## src/rtl/fetch_stage_if.sv

```systemverilog
// Instruction-memory request/response bundle between fetch and imem.
// Master issues req/addr; slave returns ready and a one-cycle rvalid pulse.
interface fetch_stage_if;
  logic        imem_req;
  logic [63:0] imem_addr;
  logic        imem_ready;
  logic        imem_rvalid;
  logic [31:0] imem_rdata;

  modport master (
    output imem_req,
    output imem_addr,
    input  imem_ready,
    input  imem_rvalid,
    input  imem_rdata
  );

  modport slave (
    input  imem_req,
    input  imem_addr,
    output imem_ready,
    output imem_rvalid,
    output imem_rdata
  );
endinterface

```

## src/rtl/fetch_stage.sv

```systemverilog
// IF stage plus IF/ID register: one outstanding imem fetch at a time,
// with a one-entry skid for responses that land during a stall.
module fetch_stage #(
  parameter logic [63:0] RESET_PC  = 64'h0,
  parameter logic [31:0] NOP_INSTR = 32'h0000_0013
) (
  input  logic                clk,
  input  logic                rst,
  input  logic                StallF,
  input  logic                FlushD,
  input  logic                PCSrcR,
  input  logic [63:0]         PCTargetR,
  fetch_stage_if.master       imem,
  output logic [31:0]         InstrD,
  output logic [63:0]         PCD,
  output logic [63:0]         PCPlus4D,
  output logic                ValidD
);

  typedef enum logic [1:0] {
    S_REQ,
    S_WAIT,
    S_HOLD
  } state_e;

  state_e      state_q, state_d;
  logic [63:0] pc_q, pc_d;
  logic        kill_q, kill_d;
  logic        req_q, req_d;
  logic [31:0] skid_instr_q, skid_instr_d;
  logic [63:0] skid_pc_q, skid_pc_d;
  logic [31:0] instrd_q, instrd_d;
  logic [63:0] pcd_q, pcd_d;
  logic [63:0] pcplus4d_q, pcplus4d_d;
  logic        validd_q, validd_d;

  logic [63:0] pc_plus4;
  logic [63:0] target;
  logic        accept;

  assign pc_plus4 = pc_q + 64'd4;
  assign target   = PCTargetR & ~64'h3;
  assign accept   = (state_q == S_REQ) && req_q
                    && imem.imem_ready;

  always_comb begin
    state_d      = state_q;
    pc_d         = pc_q;
    kill_d       = kill_q;
    skid_instr_d = skid_instr_q;
    skid_pc_d    = skid_pc_q;
    instrd_d     = instrd_q;
    pcd_d        = pcd_q;
    pcplus4d_d   = pcplus4d_q;
    validd_d     = validd_q;

    unique case (state_q)
      S_REQ: begin
        if (accept) begin
          state_d = S_WAIT;
          kill_d  = PCSrcR;
        end
      end
      S_WAIT: begin
        if (imem.imem_rvalid) begin
          if (kill_q || PCSrcR) begin
            kill_d  = 1'b0;
            state_d = S_REQ;
          end else if (!StallF) begin
            instrd_d   = imem.imem_rdata;
            pcd_d      = pc_q;
            pcplus4d_d = pc_plus4;
            validd_d   = 1'b1;
            pc_d       = pc_plus4;
            state_d    = S_REQ;
          end else begin
            skid_instr_d = imem.imem_rdata;
            skid_pc_d    = pc_q;
            state_d      = S_HOLD;
          end
        end else if (PCSrcR) begin
          kill_d = 1'b1;
        end
      end
      S_HOLD: begin
        if (PCSrcR) begin
          state_d = S_REQ;
        end else if (!StallF) begin
          instrd_d     = skid_instr_q;
          pcd_d        = skid_pc_q;
          pcplus4d_d   = skid_pc_q + 64'd4;
          validd_d     = 1'b1;
          pc_d         = pc_plus4;
          skid_instr_d = '0;
          skid_pc_d    = '0;
          state_d      = S_REQ;
        end
      end
      default: state_d = S_REQ;
    endcase

    // A bubble replaces whatever was loaded; PCD/PCPlus4D keep old values.
    if (FlushD || PCSrcR) begin
      instrd_d   = NOP_INSTR;
      validd_d   = 1'b0;
      pcd_d      = pcd_q;
      pcplus4d_d = pcplus4d_q;
    end

    if (PCSrcR) begin
      pc_d         = target;
      skid_instr_d = '0;
      skid_pc_d    = '0;
    end

    req_d = (state_d == S_REQ);
  end

  always_ff @(posedge clk) begin
    if (rst) begin
      state_q      <= S_REQ;
      pc_q         <= RESET_PC;
      kill_q       <= 1'b0;
      req_q        <= 1'b0;
      skid_instr_q <= '0;
      skid_pc_q    <= '0;
      instrd_q     <= NOP_INSTR;
      pcd_q        <= '0;
      pcplus4d_q   <= '0;
      validd_q     <= 1'b0;
    end else begin
      state_q      <= state_d;
      pc_q         <= pc_d;
      kill_q       <= kill_d;
      req_q        <= req_d;
      skid_instr_q <= skid_instr_d;
      skid_pc_q    <= skid_pc_d;
      instrd_q     <= instrd_d;
      pcd_q        <= pcd_d;
      pcplus4d_q   <= pcplus4d_d;
      validd_q     <= validd_d;
    end
  end

  assign imem.imem_req  = req_q;
  assign imem.imem_addr = pc_q;
  assign InstrD         = instrd_q;
  assign PCD            = pcd_q;
  assign PCPlus4D       = pcplus4d_q;
  assign ValidD         = validd_q;

endmodule
```

## src/flat_wrapper.sv

```systemverilog
// flat-port wrapper written by rule: the top's interface ports become plain ports
module fetch_stage_flat 
#(
  parameter logic [63:0] RESET_PC  = 64'h0,
  parameter logic [31:0] NOP_INSTR = 32'h0000_0013
)
  (clk, rst, StallF, FlushD, PCSrcR, PCTargetR, InstrD, PCD, PCPlus4D, ValidD, imem_imem_req, imem_imem_addr, imem_imem_ready, imem_imem_rvalid, imem_imem_rdata);
  fetch_stage_if imem_i ();
  input  logic clk;
  input  logic rst;
  input  logic StallF;
  input  logic FlushD;
  input  logic PCSrcR;
  input  logic [63:0] PCTargetR;
  output logic [31:0] InstrD;
  output logic [63:0] PCD;
  output logic [63:0] PCPlus4D;
  output logic ValidD;
  output wire logic [$bits(imem_i.imem_req)-1:0] imem_imem_req;
  output wire logic [$bits(imem_i.imem_addr)-1:0] imem_imem_addr;
  input wire logic [$bits(imem_i.imem_ready)-1:0] imem_imem_ready;
  input wire logic [$bits(imem_i.imem_rvalid)-1:0] imem_imem_rvalid;
  input wire logic [$bits(imem_i.imem_rdata)-1:0] imem_imem_rdata;
  assign imem_imem_req = imem_i.imem_req;
  assign imem_imem_addr = imem_i.imem_addr;
  assign imem_i.imem_ready = imem_imem_ready;
  assign imem_i.imem_rvalid = imem_imem_rvalid;
  assign imem_i.imem_rdata = imem_imem_rdata;
  fetch_stage #(.RESET_PC(RESET_PC), .NOP_INSTR(NOP_INSTR)) u_core (.clk(clk), .rst(rst), .StallF(StallF), .FlushD(FlushD), .PCSrcR(PCSrcR), .PCTargetR(PCTargetR), .imem(imem_i), .InstrD(InstrD), .PCD(PCD), .PCPlus4D(PCPlus4D), .ValidD(ValidD));
endmodule
```

## config.mk

```make
export PLATFORM = asap7
export DESIGN_NAME = fetch_stage_flat
export DESIGN_NICKNAME = d
export VERILOG_FILES = /design/src/rtl/fetch_stage_if.sv /design/src/rtl/fetch_stage.sv /design/src/flat_wrapper.sv
export SDC_FILE = /design/constraint.sdc
export NUM_CORES = 1
export LEC_CHECK = 0
export BUFFER_PORTS_ARGS = -buffer_cell BUFx2_ASAP7_75t_R
export CAP_MARGIN = 15
export CORE_MARGIN = 1
export CORE_UTILIZATION = 40
export CORNER = TC
export DETAILED_ROUTE_END_ITERATION = 7
export PLACE_DENSITY_LB_ADDON = 0.05
export SLEW_MARGIN = 30
export SYNTH_ARGS = -nofsm -noshare
export SYNTH_HDL_FRONTEND = slang
export SYNTH_SLANG_ARGS = --single-unit
```

## constraint.sdc

```tcl
# times in ps, capacitances in fF
create_clock -name clk -period 540 [get_ports clk]
set_input_delay 54 -clock clk [delete_from_list [all_inputs] [get_ports clk]]
set_output_delay 54 -clock clk [all_outputs]
set_load 2 [all_outputs]
```

Word level (Yosys, flattened, before mapping)

Cells that the tools add are included.
W data, S select, Z words.

Add/sub/neg operators: 2
Equal/unequal tests: 12
Mux-type cells: 50
Bitwise operators: 1
Reduce and logical (&&, ||, !) cells: 18

Operator list:

| cell                    | number |
|---|---|
| $mux W64                | 18 |
| $pmux W64 S2            | 4 |
| $mux W32                | 9 |
| $add A64 B3 Y64 const B | 2 |
| $pmux W32 S2            | 2 |
| $mux W2                 | 6 |
| $ne A2 B2 Y1 const B    | 6 |
| $mux W1                 | 8 |
| $reduce_and A4 Y1       | 2 |
| $reduce_and A7 Y1       | 1 |
| $ne A3 B3 Y1 const B    | 2 |
| $pmux W2 S3             | 1 |
| $reduce_and A3 Y1       | 2 |
| $reduce_and A6 Y1       | 1 |
| $reduce_and A5 Y1       | 1 |
| $logic_not A2 Y1        | 2 |
| $pmux W1 S2             | 2 |
| $reduce_bool A2 Y1      | 2 |
| $reduce_or A2 Y1        | 2 |
| $ne A3 B2 Y1 const B    | 1 |
| $reduce_bool A3 Y1      | 1 |
| $eq A2 B1 Y1 const B    | 1 |
| $eq A2 B2 Y1 const B    | 1 |
| $logic_and A1 B1 Y1     | 2 |
| other kinds (3)         | 4 |

Register bits after elaboration: 325
Bits of input ports: 103
Output and inout port bits: 226
Word-level logic and storage cells: 94

Longest topological paths before layout

Gate-level depths: netlist of run 1.

Word-level depth: 6
Depth in mapped cells: 10
Mapped depth without buffers: 7

Worst setup path before layout of run 1

OpenSTA, ideal clock, no wires.

Kind: reg-to-reg
Start point: reg u_core.pc_q[14], in the netlist u_core.imem.imem_addr[14]
End point: reg u_core.pcplus4d_q[55], in the netlist u_core.PCPlus4D[55]
Arrival: 388.6 ps
Required time: 518.5 ps
Slack: 129.9 ps
Cell stages (with the launch flop): 10
Buffers on the path: 2
Path through: DFFHQNx1 -> OR4x1 -> BUFx3 -> OR5x1 -> OR3x1 -> BUFx3 -> OR4x2 -> OR3x1 -> XNOR2x1 -> AOI211x1

Word-level cells in the longest chain between the ends: 5

RTL lines:

| what                   | line               | source |
|---|---|---|
| from (decl)            | fetch_stage.sv:27  | `logic [63:0] pc_q, pc_d;` |
| from (signal assigned) | fetch_stage.sv:133 | `pc_q <= pc_d;` |
| $add A64 B3 Y64        | fetch_stage.sv:41  | `assign pc_plus4 = pc_q + 64'd4;` |
| $mux W64               | fetch_stage.sv:69  | `end else if (!StallF) begin` |
| $mux W64               | fetch_stage.sv:66  | `if (kill_q \|\| PCSrcR) begin` |
| $mux W64               | fetch_stage.sv:65  | `if (imem.imem_rvalid) begin` |
| $pmux W64 S2           | fetch_stage.sv:57  | `unique case (state_q)` |
| to (signal assigned)   | fetch_stage.sv:140 | `pcplus4d_q <= pcplus4d_d;` |
| to (decl)              | fetch_stage.sv:34  | `logic [63:0] pcplus4d_q, pcplus4d_d;` |

No other way between the ends. The select of a mux whose other input is x is not followed.
A chain may end at the register's enable or synchronous reset.

Final worst setup path of run 1

Start point: reg u_core.pc_q[13], in the netlist u_core.imem.imem_addr[13]
End point: reg u_core.pc_q[55], in the netlist u_core.imem.imem_addr[55]

Word-level cells in the longest chain between the ends: 6

RTL lines:

| what              | line                                 | source |
|---|---|---|
| $add A64 B3 Y64 * | fetch_stage.sv:41                    |  |
| $mux W64 *        | fetch_stage.sv:69, fetch_stage.sv:88 |  |
| $mux W64          | fetch_stage.sv:66                    |  |
| $mux W64          | fetch_stage.sv:65                    |  |
| $pmux W64 S2 *    | fetch_stage.sv:57                    |  |
| $mux W64 *        | fetch_stage.sv:110                   | `if (PCSrcR) begin` |

Every way passes the cells marked *; elsewhere a longest branch is shown, timed or not. The select of a mux whose other input is x is not followed.

==> results of run 1 <==
-- repair_timing --
item	in CTS	in global routing
endpoints found under the setup margin	0	0
hold endpoints to repair	58	5
hold buffers	60	5
-- path summary, 6_finish.rpt --
| check | start | endpoint | depth (start not counted) |
|---|---|---|---|
| min | PCTargetR[51] | u_core.imem.imem_addr[51] | 4 |
| max reg2reg | u_core.imem.imem_addr[13] | u_core.imem.imem_addr[55] | 7 |
| min reg2reg | u_core.kill_q | u_core.kill_q | 1 |
| max | u_core.imem.imem_addr[13] | u_core.imem.imem_addr[55] | 7 |
-- synth_stat cells, types with 2 or more instances --
master / n
OR5x1: 20
AND2x2: 41
XNOR2x1: 2
OR4x1: 69
AND5x1: 3
AOI221x1: 4
XNOR2x2: 41
OA21x2: 147
AO21x1: 96
BUFx3: 4
AND4x1: 2
AOI21x1: 18
BUFx2: 189
DFFHQNx1: 317
OR3x1: 89
INVx1: 258
AND3x1: 113
XOR2x2: 13
OAI21x1: 31
OA22x2: 2
AOI211x1: 125
OA222x2: 22
AOI22x1: 6
AO222x2: 12
OR2x2: 27
AO221x1: 11
NOR2x1: 152
AO32x1: 18
NAND2x1: 57
AO22x1: 12
OA211x2: 139
OAI22x1: 3
NOR3x1: 12
-- critical path, cell delays in order, from the launching register on --
cell	delay (ps)
DFFHQNx1	74
OR4x1	69
OR5x1	66
OR3x1	65
OR4x2	73
OR3x1	44
XNOR2x1	29
OAI22x1	18
-- layer usage --
layer  vias to the layer above  track usage (%)
M7                           -                0
M6                           0                0
M5                           0            2.636
M4                         257            3.327
M3                        1420            24.47
M2                       11763            30.91
M1                        7783                -
-- stage by stage --
step	util, %	cells	setup WS [ps]	hold slack (ps)	instance area (um^2)
global route	45.92	2571	59.87	0.2642	297.7
finish	45.92	2571	71.46	5.328	297.7
floorplan	-	2065	129.9	53.69	262.4
detailed placement	43.80	2470	82.52	56.59	283.9
CTS	45.86	2566	75.36	0.008972	297.3
global placement	43.62	2466	69.83	55.82	282.8
-- power by group --
| part | internal, uW | switching, uW | total, uW |
|---|---|---|---|
| clock network | 333 | 274 | 606 |
| registers | 709 | 19.8 | 729 |
| logic | 64.5 | 78.8 | 143 |
| total | 1110 | 372 | 1480 |
-- kinds of logic (layout without fill, tap and decap cells) --
family          count (synthesis)  in the layout  synth area share (%)
compound gates                648            648                 31.00
simple gates                  586            586                 20.54
buf+inv                       452            722                 9.747
flops                         317            317                 35.25
xor+xnor                       56             56                 3.436
other cells                     1              6               0.01668
-- sequential cells by signal, indices dropped and copies added (netlist names) --
signal                 flops
u_core.ValidD              1
u_core.PCD                62
u_core.imem.imem_req       1
u_core.kill_q              1
u_core.skid_pc_q          62
u_core.imem.imem_addr     62
u_core.InstrD             32
u_core.state_q             2
u_core.PCPlus4D           62
u_core.skid_instr_q       32
-- cell type report --
cell class              count  area (um^2)
clock buffers              30        8.354
clock inverters             6       0.6269
fillers                  3390        350.6
inverters                 258        11.31
multi-input cells        1290        144.2
flip-flops and latches    317        92.45
well taps                 236        6.882
tie cells                   6       0.2624
repair buffers            428        33.56
==> summary.md, run 1 <==
| Metric | Value |
|---|---|
| Status | `completed` |
| All-Layer GR Usage | `12.57%` |
| Root Driver | `BUFx8` |
| Setup repair bufs after CTS | `0` |
| Power Density | `4968 mW/mm^2` |
| DRC | `0` |
| RePlAce Congestion | `0.5854` |
| M3 wire len | `3820 um` |
| Reg-to-reg slack, setup | `71 ps` |
| Via count | `21223` |
| First-pass GRT wire length | `11930 um` |
| Clk_skew | `10.84 ps` |
| Grt ovf | `0` |
| Area added between synthesis and finish | `13.51%` |
| Total clock sinks | `317` |
| Slew Viols, Final | `0` |
| H-tree depth | `1` |
| Tmin final | `468.5 ps` |
| Crit path launch type | `register` |
| Final Hold Fails | `0` |
| Cts repair resizes | `0` |
| Synth async-reset ratio | `0%` |
| Via density | `8.255` |
| FP Rows | `94` |
| Register area share after synthesis | `35.25%` |
| RSZ-0062 raised after global routing | `false` |
| Ys flop type | `DFFHQNx1` |
| WL M2 | `3429 um` |
| Initial Util | `40.45%` |
| Worst vdd ir | `2.573 mV` |
| Routed len/inst | `3.235 um` |
| Worst-path clk slew | `16 ps` |
| Die W | `27.60 um` |
| Leakage Power | `0.2817 uW` |
| Setup TNS | `0 ps` |
| Max_cap viols | `0` |
| Slew margin rel. | `29.58%` |
| DR pass1 iterations | `4` |
| Synth top area cells | `DFFHQNx1, AOI211x1, OA211x2, OA21x2, BUFx2` |
| Most frequent cells in the layout | `BUFx2, DFFHQNx1, INVx1, NOR2x1, OA21x2` |
| Crit end category | `register` |
| Largest net degree at the start of global routing | `98` |
| Dpl hpwl | `5754 um` |
| Initial DRC count | `596` |
| Port-buffer cells | `320` |
| Highest Signal Layer | `M5` |
| Clock latency on the worst-skew pair | `94 ps` |
| Die height | `27.60 um` |
| Critical path class | `register to register` |
| CTS tree | `built` |
| Mapped Avg Cell Area | `0.1273 um^2` |
| Io pins | `329` |
| Yosys cell types | `38` |
| Final #Nets | `2424` |
| HP Class | `primary input to register` |
| Core area | `648.3 um^2` |
| Yosys reg bits | `317` |
| Tot Pwr | `1479 uW` |
| Final setup vio count | `0` |
| Clk buf depth | `3` |
| Share of cells above drive strength 1 | `39.19%` |
| Total Wirelength | `8316 um` |
| Worst EP required | `609 ps` |
| Yosys warning total | `1` |
| Die area | `761.9 um^2` |
| Top cell type's share of synthesized area | `35.25%` |
| Antenna cells | `0` |
| M4 WL | `784 um` |
| Inserted Clock Buffers | `20` |
| Synthesized area | `262.2 um^2` |
| Slew @ Worst Pin | `225.3 ps` |
| Antenna Violating Nets Remaining | `0` |
| Tcrit/Tclk final | `86.77%` |
| Achievable Freq | `2.134 GHz` |
| CP Max Fanout | `9` |
| Vias in the first global route | `18995` |
| CP arrival | `537 ps` |
| Commonest non-fill, non-tap cell in the layout | `BUFx2` |
| Leading area contributor after synthesis | `DFFHQNx1` |
| Cells after Synth | `2060` |
No activity file was read; power rests on OpenSTA's default activity.
==> run 2, diff against run 1 <==
clock period = 570 ps   (was 540 ps; I/O delays follow)
==> summary.md, run 2 (synthesized netlist as in run 1, its figures left out) <==
| Metric | Value |
|---|---|
| Status | `completed (unchanged)` |
| Crit-path cells | `OR4x1 > OR5x1 > OR4x1 > OR5x1 > XNOR2x1 > AO221x1 > AOI21x1 (was OR4x1 > OR5x1 > OR3x1 > OR4x2 > OR3x1 > XNOR2x1 > OAI22x1)` |
| Setup TNS | `0 ps (unchanged)` |
| Crit end category | `register (unchanged)` |
| Final setup vio count | `0 (unchanged)` |
| CP Max Fanout | `10 (was 9)` |
| CP arrival | `544 ps (was 537 ps)` |
| Antenna Violating Nets Remaining | `0 (unchanged)` |
| Io pins | `329 (unchanged)` |
| Slew @ Worst Pin | `228.9 ps (was 225.3 ps)` |
| Grt ovf | `0 (unchanged)` |
| Commonest non-fill, non-tap cell in the layout | `BUFx2 (unchanged)` |
| Slew margin rel. | `28.46% (was 29.58%)` |
| Total clock sinks | `317 (unchanged)` |
| Clock latency on the worst-skew pair | `95 ps (was 94 ps)` |
| Initial Util | `40.45% (unchanged)` |
| Max_cap viols | `0 (unchanged)` |
| Die W | `27.60 um (unchanged)` |
| All-Layer GR Usage | `12.55% (was 12.57%)` |
| Clk_skew | `10.82 ps (was 10.84 ps)` |
| Achievable Freq | `2.131 GHz (was 2.134 GHz)` |
| H-tree depth | `1 (unchanged)` |
| Critical path's top delay family | `simple AND/OR/NAND/NOR gates (unchanged)` |
| Tcrit/Tclk final | `82.31% (was 86.77%)` |
| Highest Signal Layer | `M6 (was M5)` |
| Clk buf depth | `3 (unchanged)` |
| Area added between synthesis and finish | `12.69% (was 13.51%)` |
| Core area | `648.3 um^2 (unchanged)` |
| Worst vdd ir | `2.067 mV (was 2.573 mV)` |
| CP Buf/Inv Count | `0 (unchanged)` |
| Routed len/inst | `3.280 um (was 3.235 um)` |
| Share of cells above drive strength 1 | `38.39% (was 39.19%)` |
| Worst-path clk slew | `18 ps (was 16 ps)` |
| Critical path class | `register to register (unchanged)` |
| Final #Nets | `2395 (was 2424)` |
| CTS tree | `built (unchanged)` |
| Root Driver | `BUFx8 (unchanged)` |
| Reg-to-reg slack, setup | `101 ps (was 71 ps)` |
| Dpl hpwl | `5688 um (was 5754 um)` |
| Leakage Power | `0.2810 uW (was 0.2817 uW)` |
| Inserted Clock Buffers | `19 (was 20)` |
| WL M2 | `3346 um (was 3429 um)` |
| M4 WL | `848 um (was 784 um)` |
| Initial DRC count | `457 (was 596)` |
| FP Rows | `94 (unchanged)` |
| Final Hold Fails | `0 (unchanged)` |
| HP Class | `primary input to register (unchanged)` |
| CP peak stage delay | `82 ps (was 74 ps)` |
| Reg area | `92.45 um^2 (unchanged)` |
| Antenna cells | `0 (unchanged)` |
| RSZ-0062 raised after global routing | `false (unchanged)` |
| Port-buffer cells | `320 (unchanged)` |
| DR pass1 iterations | `4 (unchanged)` |
| M3 wire len | `3889 um (was 3820 um)` |
| DRC | `0 (unchanged)` |
| Worst EP required | `644 ps (was 609 ps)` |
| RePlAce Congestion | `0.5805 (was 0.5854)` |
| Most frequent cells in the layout | `BUFx2, DFFHQNx1, INVx1, NOR2x1, OA21x2 (unchanged)` |
| DP Area | `282.3 um^2 (was 283.9 um^2)` |
| Cts repair resizes | `0 (unchanged)` |
| Tot Pwr | `1337 uW (was 1479 uW)` |
| Power Density | `4526 mW/mm^2 (was 4968 mW/mm^2)` |
| Tmin final | `469.2 ps (was 468.5 ps)` |
| Slew Viols, Final | `0 (unchanged)` |
| Total Wirelength | `8335 um (was 8316 um)` |
| Post-route cell area | `295.5 um^2 (was 297.7 um^2)` |
| Slowest-stage cell, CP | `DFFHQNx1 (unchanged)` |
| First-pass GRT wire length | `11890 um (was 11930 um)` |
| Crit path launch type | `register (unchanged)` |
| Largest net degree at the start of global routing | `140 (was 98)` |
| Die height | `27.60 um (unchanged)` |
| Die area | `761.9 um^2 (unchanged)` |
| Multi-input logic area | `144.2 um^2 (unchanged)` |
| Fill count | `3353 (was 3390)` |
| Via count | `21422 (was 21223)` |
| Vias in the first global route | `19016 (was 18995)` |
| Via density | `8.431 (was 8.255)` |
-- run 2: cell type report --
class / instances / share of cell area, %
inverters: 258 / 3.829
clock inverters: 3 / 0.09868
multi-input cells: 1290 / 48.80
repair buffers: 400 / 11.11
tie cells: 6 / 0.08881
flip-flops and latches: 317 / 31.29
well taps: 236 / 2.329
clock buffers: 31 / 2.462
-- run 2: worst paths after layout --
| path | startpoint | end | cells after the start |
|---|---|---|---|
| max | u_core.skid_pc_q[14] | u_core.PCPlus4D[54] | 7 |
| min | PCTargetR[3] | u_core.imem.imem_addr[3] | 4 |
| max reg2reg | u_core.skid_pc_q[14] | u_core.PCPlus4D[54] | 7 |
| min reg2reg | u_core.kill_q | u_core.kill_q | 1 |
-- run 2: what timing repair did --
item | 4_1_cts | 5_1_grt
endpoints found under the hold margin | 29 | 5
setup buffers | 0 | 0
hold buffers | 31 | 5
-- run 2: routing by layer --
layer,global-route usage (%),up-vias
M7,0,-
M5,2.369,2
M3,24.83,1399
M1,-,7725
M2,30.07,12050
M4,3.903,246
M6,0,0
-- run 2: worst reg2reg max path, stage delays in order (launching register included) --
cell      delay (ps)
DFFHQNx1          82
OR4x1             67
OR5x1             75
OR4x1             77
OR5x1             75
XNOR2x1           29
AO221x1           33
AOI21x1           13
-- run 2: where the power goes --
group | leakage, uW | switching (uW) | internal, uW
clock | 0.0114 | 249 | 264
sequential | 0.0698 | 18.1 | 672
combinational | 0.200 | 74.6 | 59.6
total | 0.281 | 342 | 995
-- run 2: metrics by stage --
step	std cells	util (%)	setup slack [ps]	hold WS, ps
finish	2541	45.58	100.8	4.700
global route	2541	45.58	96.86	0.3578
CTS	2528	45.06	107.7	0.09757
detailed placement	2463	43.54	112.1	56.30
global placement	2463	43.54	115.1	55.65
floorplan	2065	-	159.9	53.69
==> run 3, diff against run 2 <==
clock period = 455 ps   (was 570 ps; I/O delays follow)
==> summary.md, run 3 (synthesized netlist as in run 1, its figures left out) <==
| Metric | Value |
|---|---|
| FP Rows | `94 (unchanged)` |
| Placed instance count | `2515 (was 2463)` |
| Slew Viols, Final | `0 (unchanged)` |
| Area added between synthesis and finish | `16.51% (was 12.69%)` |
| Via density | `8.270 (was 8.431)` |
| Power Density | `5721 mW/mm^2 (was 4526 mW/mm^2)` |
| H-tree depth | `1 (unchanged)` |
| Total clock sinks | `317 (unchanged)` |
| Die W | `27.60 um (unchanged)` |
| Worst-path clk slew | `16 ps (was 18 ps)` |
| Clk_skew | `9.927 ps (was 10.82 ps)` |
| RSZ-0062 raised after global routing | `false (unchanged)` |
| Largest net degree at the start of global routing | `136 (was 140)` |
| Post-route cell area | `305.5 um^2 (was 295.5 um^2)` |
| First-pass GRT wire length | `12180 um (was 11890 um)` |
| CP arrival | `498 ps (was 544 ps)` |
| Slew @ Worst Pin | `174.2 ps (was 228.9 ps)` |
| Die area | `761.9 um^2 (unchanged)` |
| DP Area | `287.1 um^2 (was 282.3 um^2)` |
| Crit-path cells | `OR4x1 > OR5x1 > OR3x1 > OR4x2 > OR3x1 > XNOR2x1 > OAI22x1 (was OR4x1 > OR5x1 > OR4x1 > OR5x1 > XNOR2x1 > AO221x1 > AOI21x1)` |
| Util after Layout | `47.13% (was 45.58%)` |
| Pre-CTS WS | `33.94 ps (was 112.1 ps)` |
| CTS tree | `built (unchanged)` |
| Final #Nets | `2511 (was 2395)` |
| Achievable Freq | `2.342 GHz (was 2.131 GHz)` |
| Antenna cells | `0 (unchanged)` |
| Commonest non-fill, non-tap cell in the layout | `BUFx2 (unchanged)` |
| RePlAce Congestion | `0.5840 (was 0.5805)` |
| Port-buffer cells | `320 (unchanged)` |
| CP peak stage delay | `68 ps (was 82 ps)` |
| Final setup vio count | `0 (unchanged)` |
| DR pass1 iterations | `4 (unchanged)` |
| Routed len/inst | `3.180 um (was 3.280 um)` |
| Crit path launch type | `register (unchanged)` |
| Total Wirelength | `8447 um (was 8335 um)` |
| Core area | `648.3 um^2 (unchanged)` |
| Cts repair resizes | `0 (unchanged)` |
| Tcrit/Tclk final | `93.84% (was 82.31%)` |
| Fill count | `3430 (was 3353)` |
| DRC | `0 (unchanged)` |
| Setup TNS | `0 ps (unchanged)` |
| Io pins | `329 (unchanged)` |
| Clock latency on the worst-skew pair | `94 ps (was 95 ps)` |
| Slew margin rel. | `45.55% (was 28.46%)` |
| Worst vdd ir | `2.835 mV (was 2.067 mV)` |
| CP dominant cell by count | `OR3x1` |
| Root Driver | `BUFx8 (unchanged)` |
| Grt ovf | `0 (unchanged)` |
| Finished Layout Cells | `2656 (was 2541)` |
| Antenna Violating Nets Remaining | `0 (unchanged)` |
| Initial DRC count | `633 (was 457)` |
| Worst EP required | `526 ps (was 644 ps)` |
| Status | `completed (unchanged)` |
| CP Max Fanout | `7 (was 10)` |
| Critical path class | `register to register (unchanged)` |
| Most frequent cells in the layout | `BUFx2, DFFHQNx1, INVx1, NOR2x1, OA21x2 (unchanged)` |
| All-Layer GR Usage | `12.79% (was 12.55%)` |
| Inserted Clock Buffers | `20 (was 19)` |
| Via count | `21964 (was 21422)` |
| Dpl hpwl | `5884 um (was 5688 um)` |
| HP Class | `primary input to register (unchanged)` |
| Max_cap viols | `0 (unchanged)` |
| Final Hold Fails | `0 (unchanged)` |
| Die height | `27.60 um (unchanged)` |
| Crit end category | `register (unchanged)` |
| Leakage Power | `0.2954 uW (was 0.2810 uW)` |
| Vias in the first global route | `19698 (was 19016)` |
| Tmin final | `427.0 ps (was 469.2 ps)` |
| Clk buf depth | `3 (unchanged)` |
| Initial Util | `40.45% (unchanged)` |
| PnR worst setup slack | `28.01 ps (was 100.8 ps)` |
| Slowest-stage cell, CP | `OR4x2 (was DFFHQNx1)` |
| Share of cells above drive strength 1 | `41.32% (was 38.39%)` |
## run 3: critical path, delay by kind of cell, from the launching register on
kind | cells | cell delay (ps)
AND/OR/NAND/NOR | 5 | 299
flip-flops | 1 | 54
XOR/XNOR | 1 | 29
AO/OA/AOI/OAI | 1 | 18
## run 3: through the flow
step | hold WS [ps] | total power (uW)
2_1_floorplan | 50.25 | 1002
3_3_place_gp | 55.17 | 1058
3_5_place_dp | 56.60 | 1059
4_1_cts | 0.3927 | 1752
5_1_grt | 0.8047 | 1787
6_report | 6.279 | 1748
## run 3: worst paths after layout
check / from / end / slack (ps) / cells after the start
worst max-delay path: u_core.imem.imem_addr[16] / u_core.imem.imem_addr[55] / 28 / 7
worst min-delay path: PCTargetR[37] / u_core.imem.imem_addr[37] / 6 / 3
worst max register to register: u_core.imem.imem_addr[16] / u_core.imem.imem_addr[55] / 28 / 7
worst min register to register: u_core.kill_q / u_core.kill_q / 56 / 1
## run 3: layout make-up
| type | count | area [um^2] | share of cell area (%) |
|---|---|---|---|
| Clock buffer | 32 | 8.398 | 2.749 |
| Tap cell | 236 | 6.882 | 2.252 |
| Sequential cell | 317 | 92.45 | 30.26 |
| Multi-Input combinational cell | 1290 | 144.2 | 47.20 |
| Clock inverter | 2 | 0.3937 | 0.1288 |
| Tie cell | 6 | 0.2624 | 0.08590 |
| Timing Repair Buffer | 515 | 41.63 | 13.62 |
| Inverter | 258 | 11.31 | 3.703 |
## run 3: report_power, final
group	switching [uW]	internal, uW
Clock	310	389
Combinational	103	85.7
Sequential	17.6	843
Total	430	1320
## run 3: metal layers
| metal | track usage (%) | vias to the layer above | wire [um] |
|---|---|---|---|
| M7 | 0.1097 | - | 8 |
| M6 | 0 | 2 | 0 |
| M5 | 2.521 | 2 | 265 |
| M4 | 3.504 | 255 | 905 |
| M3 | 24.85 | 1608 | 3860 |
| M2 | 31.48 | 12141 | 3406 |
| M1 | - | 7956 | - |
## run 3: timing repair
action | 4_1_cts | 5_1_grt
setup buffers | 0 | 0
hold buffers | 99 | 3
endpoints found under the hold margin | 130 | 3
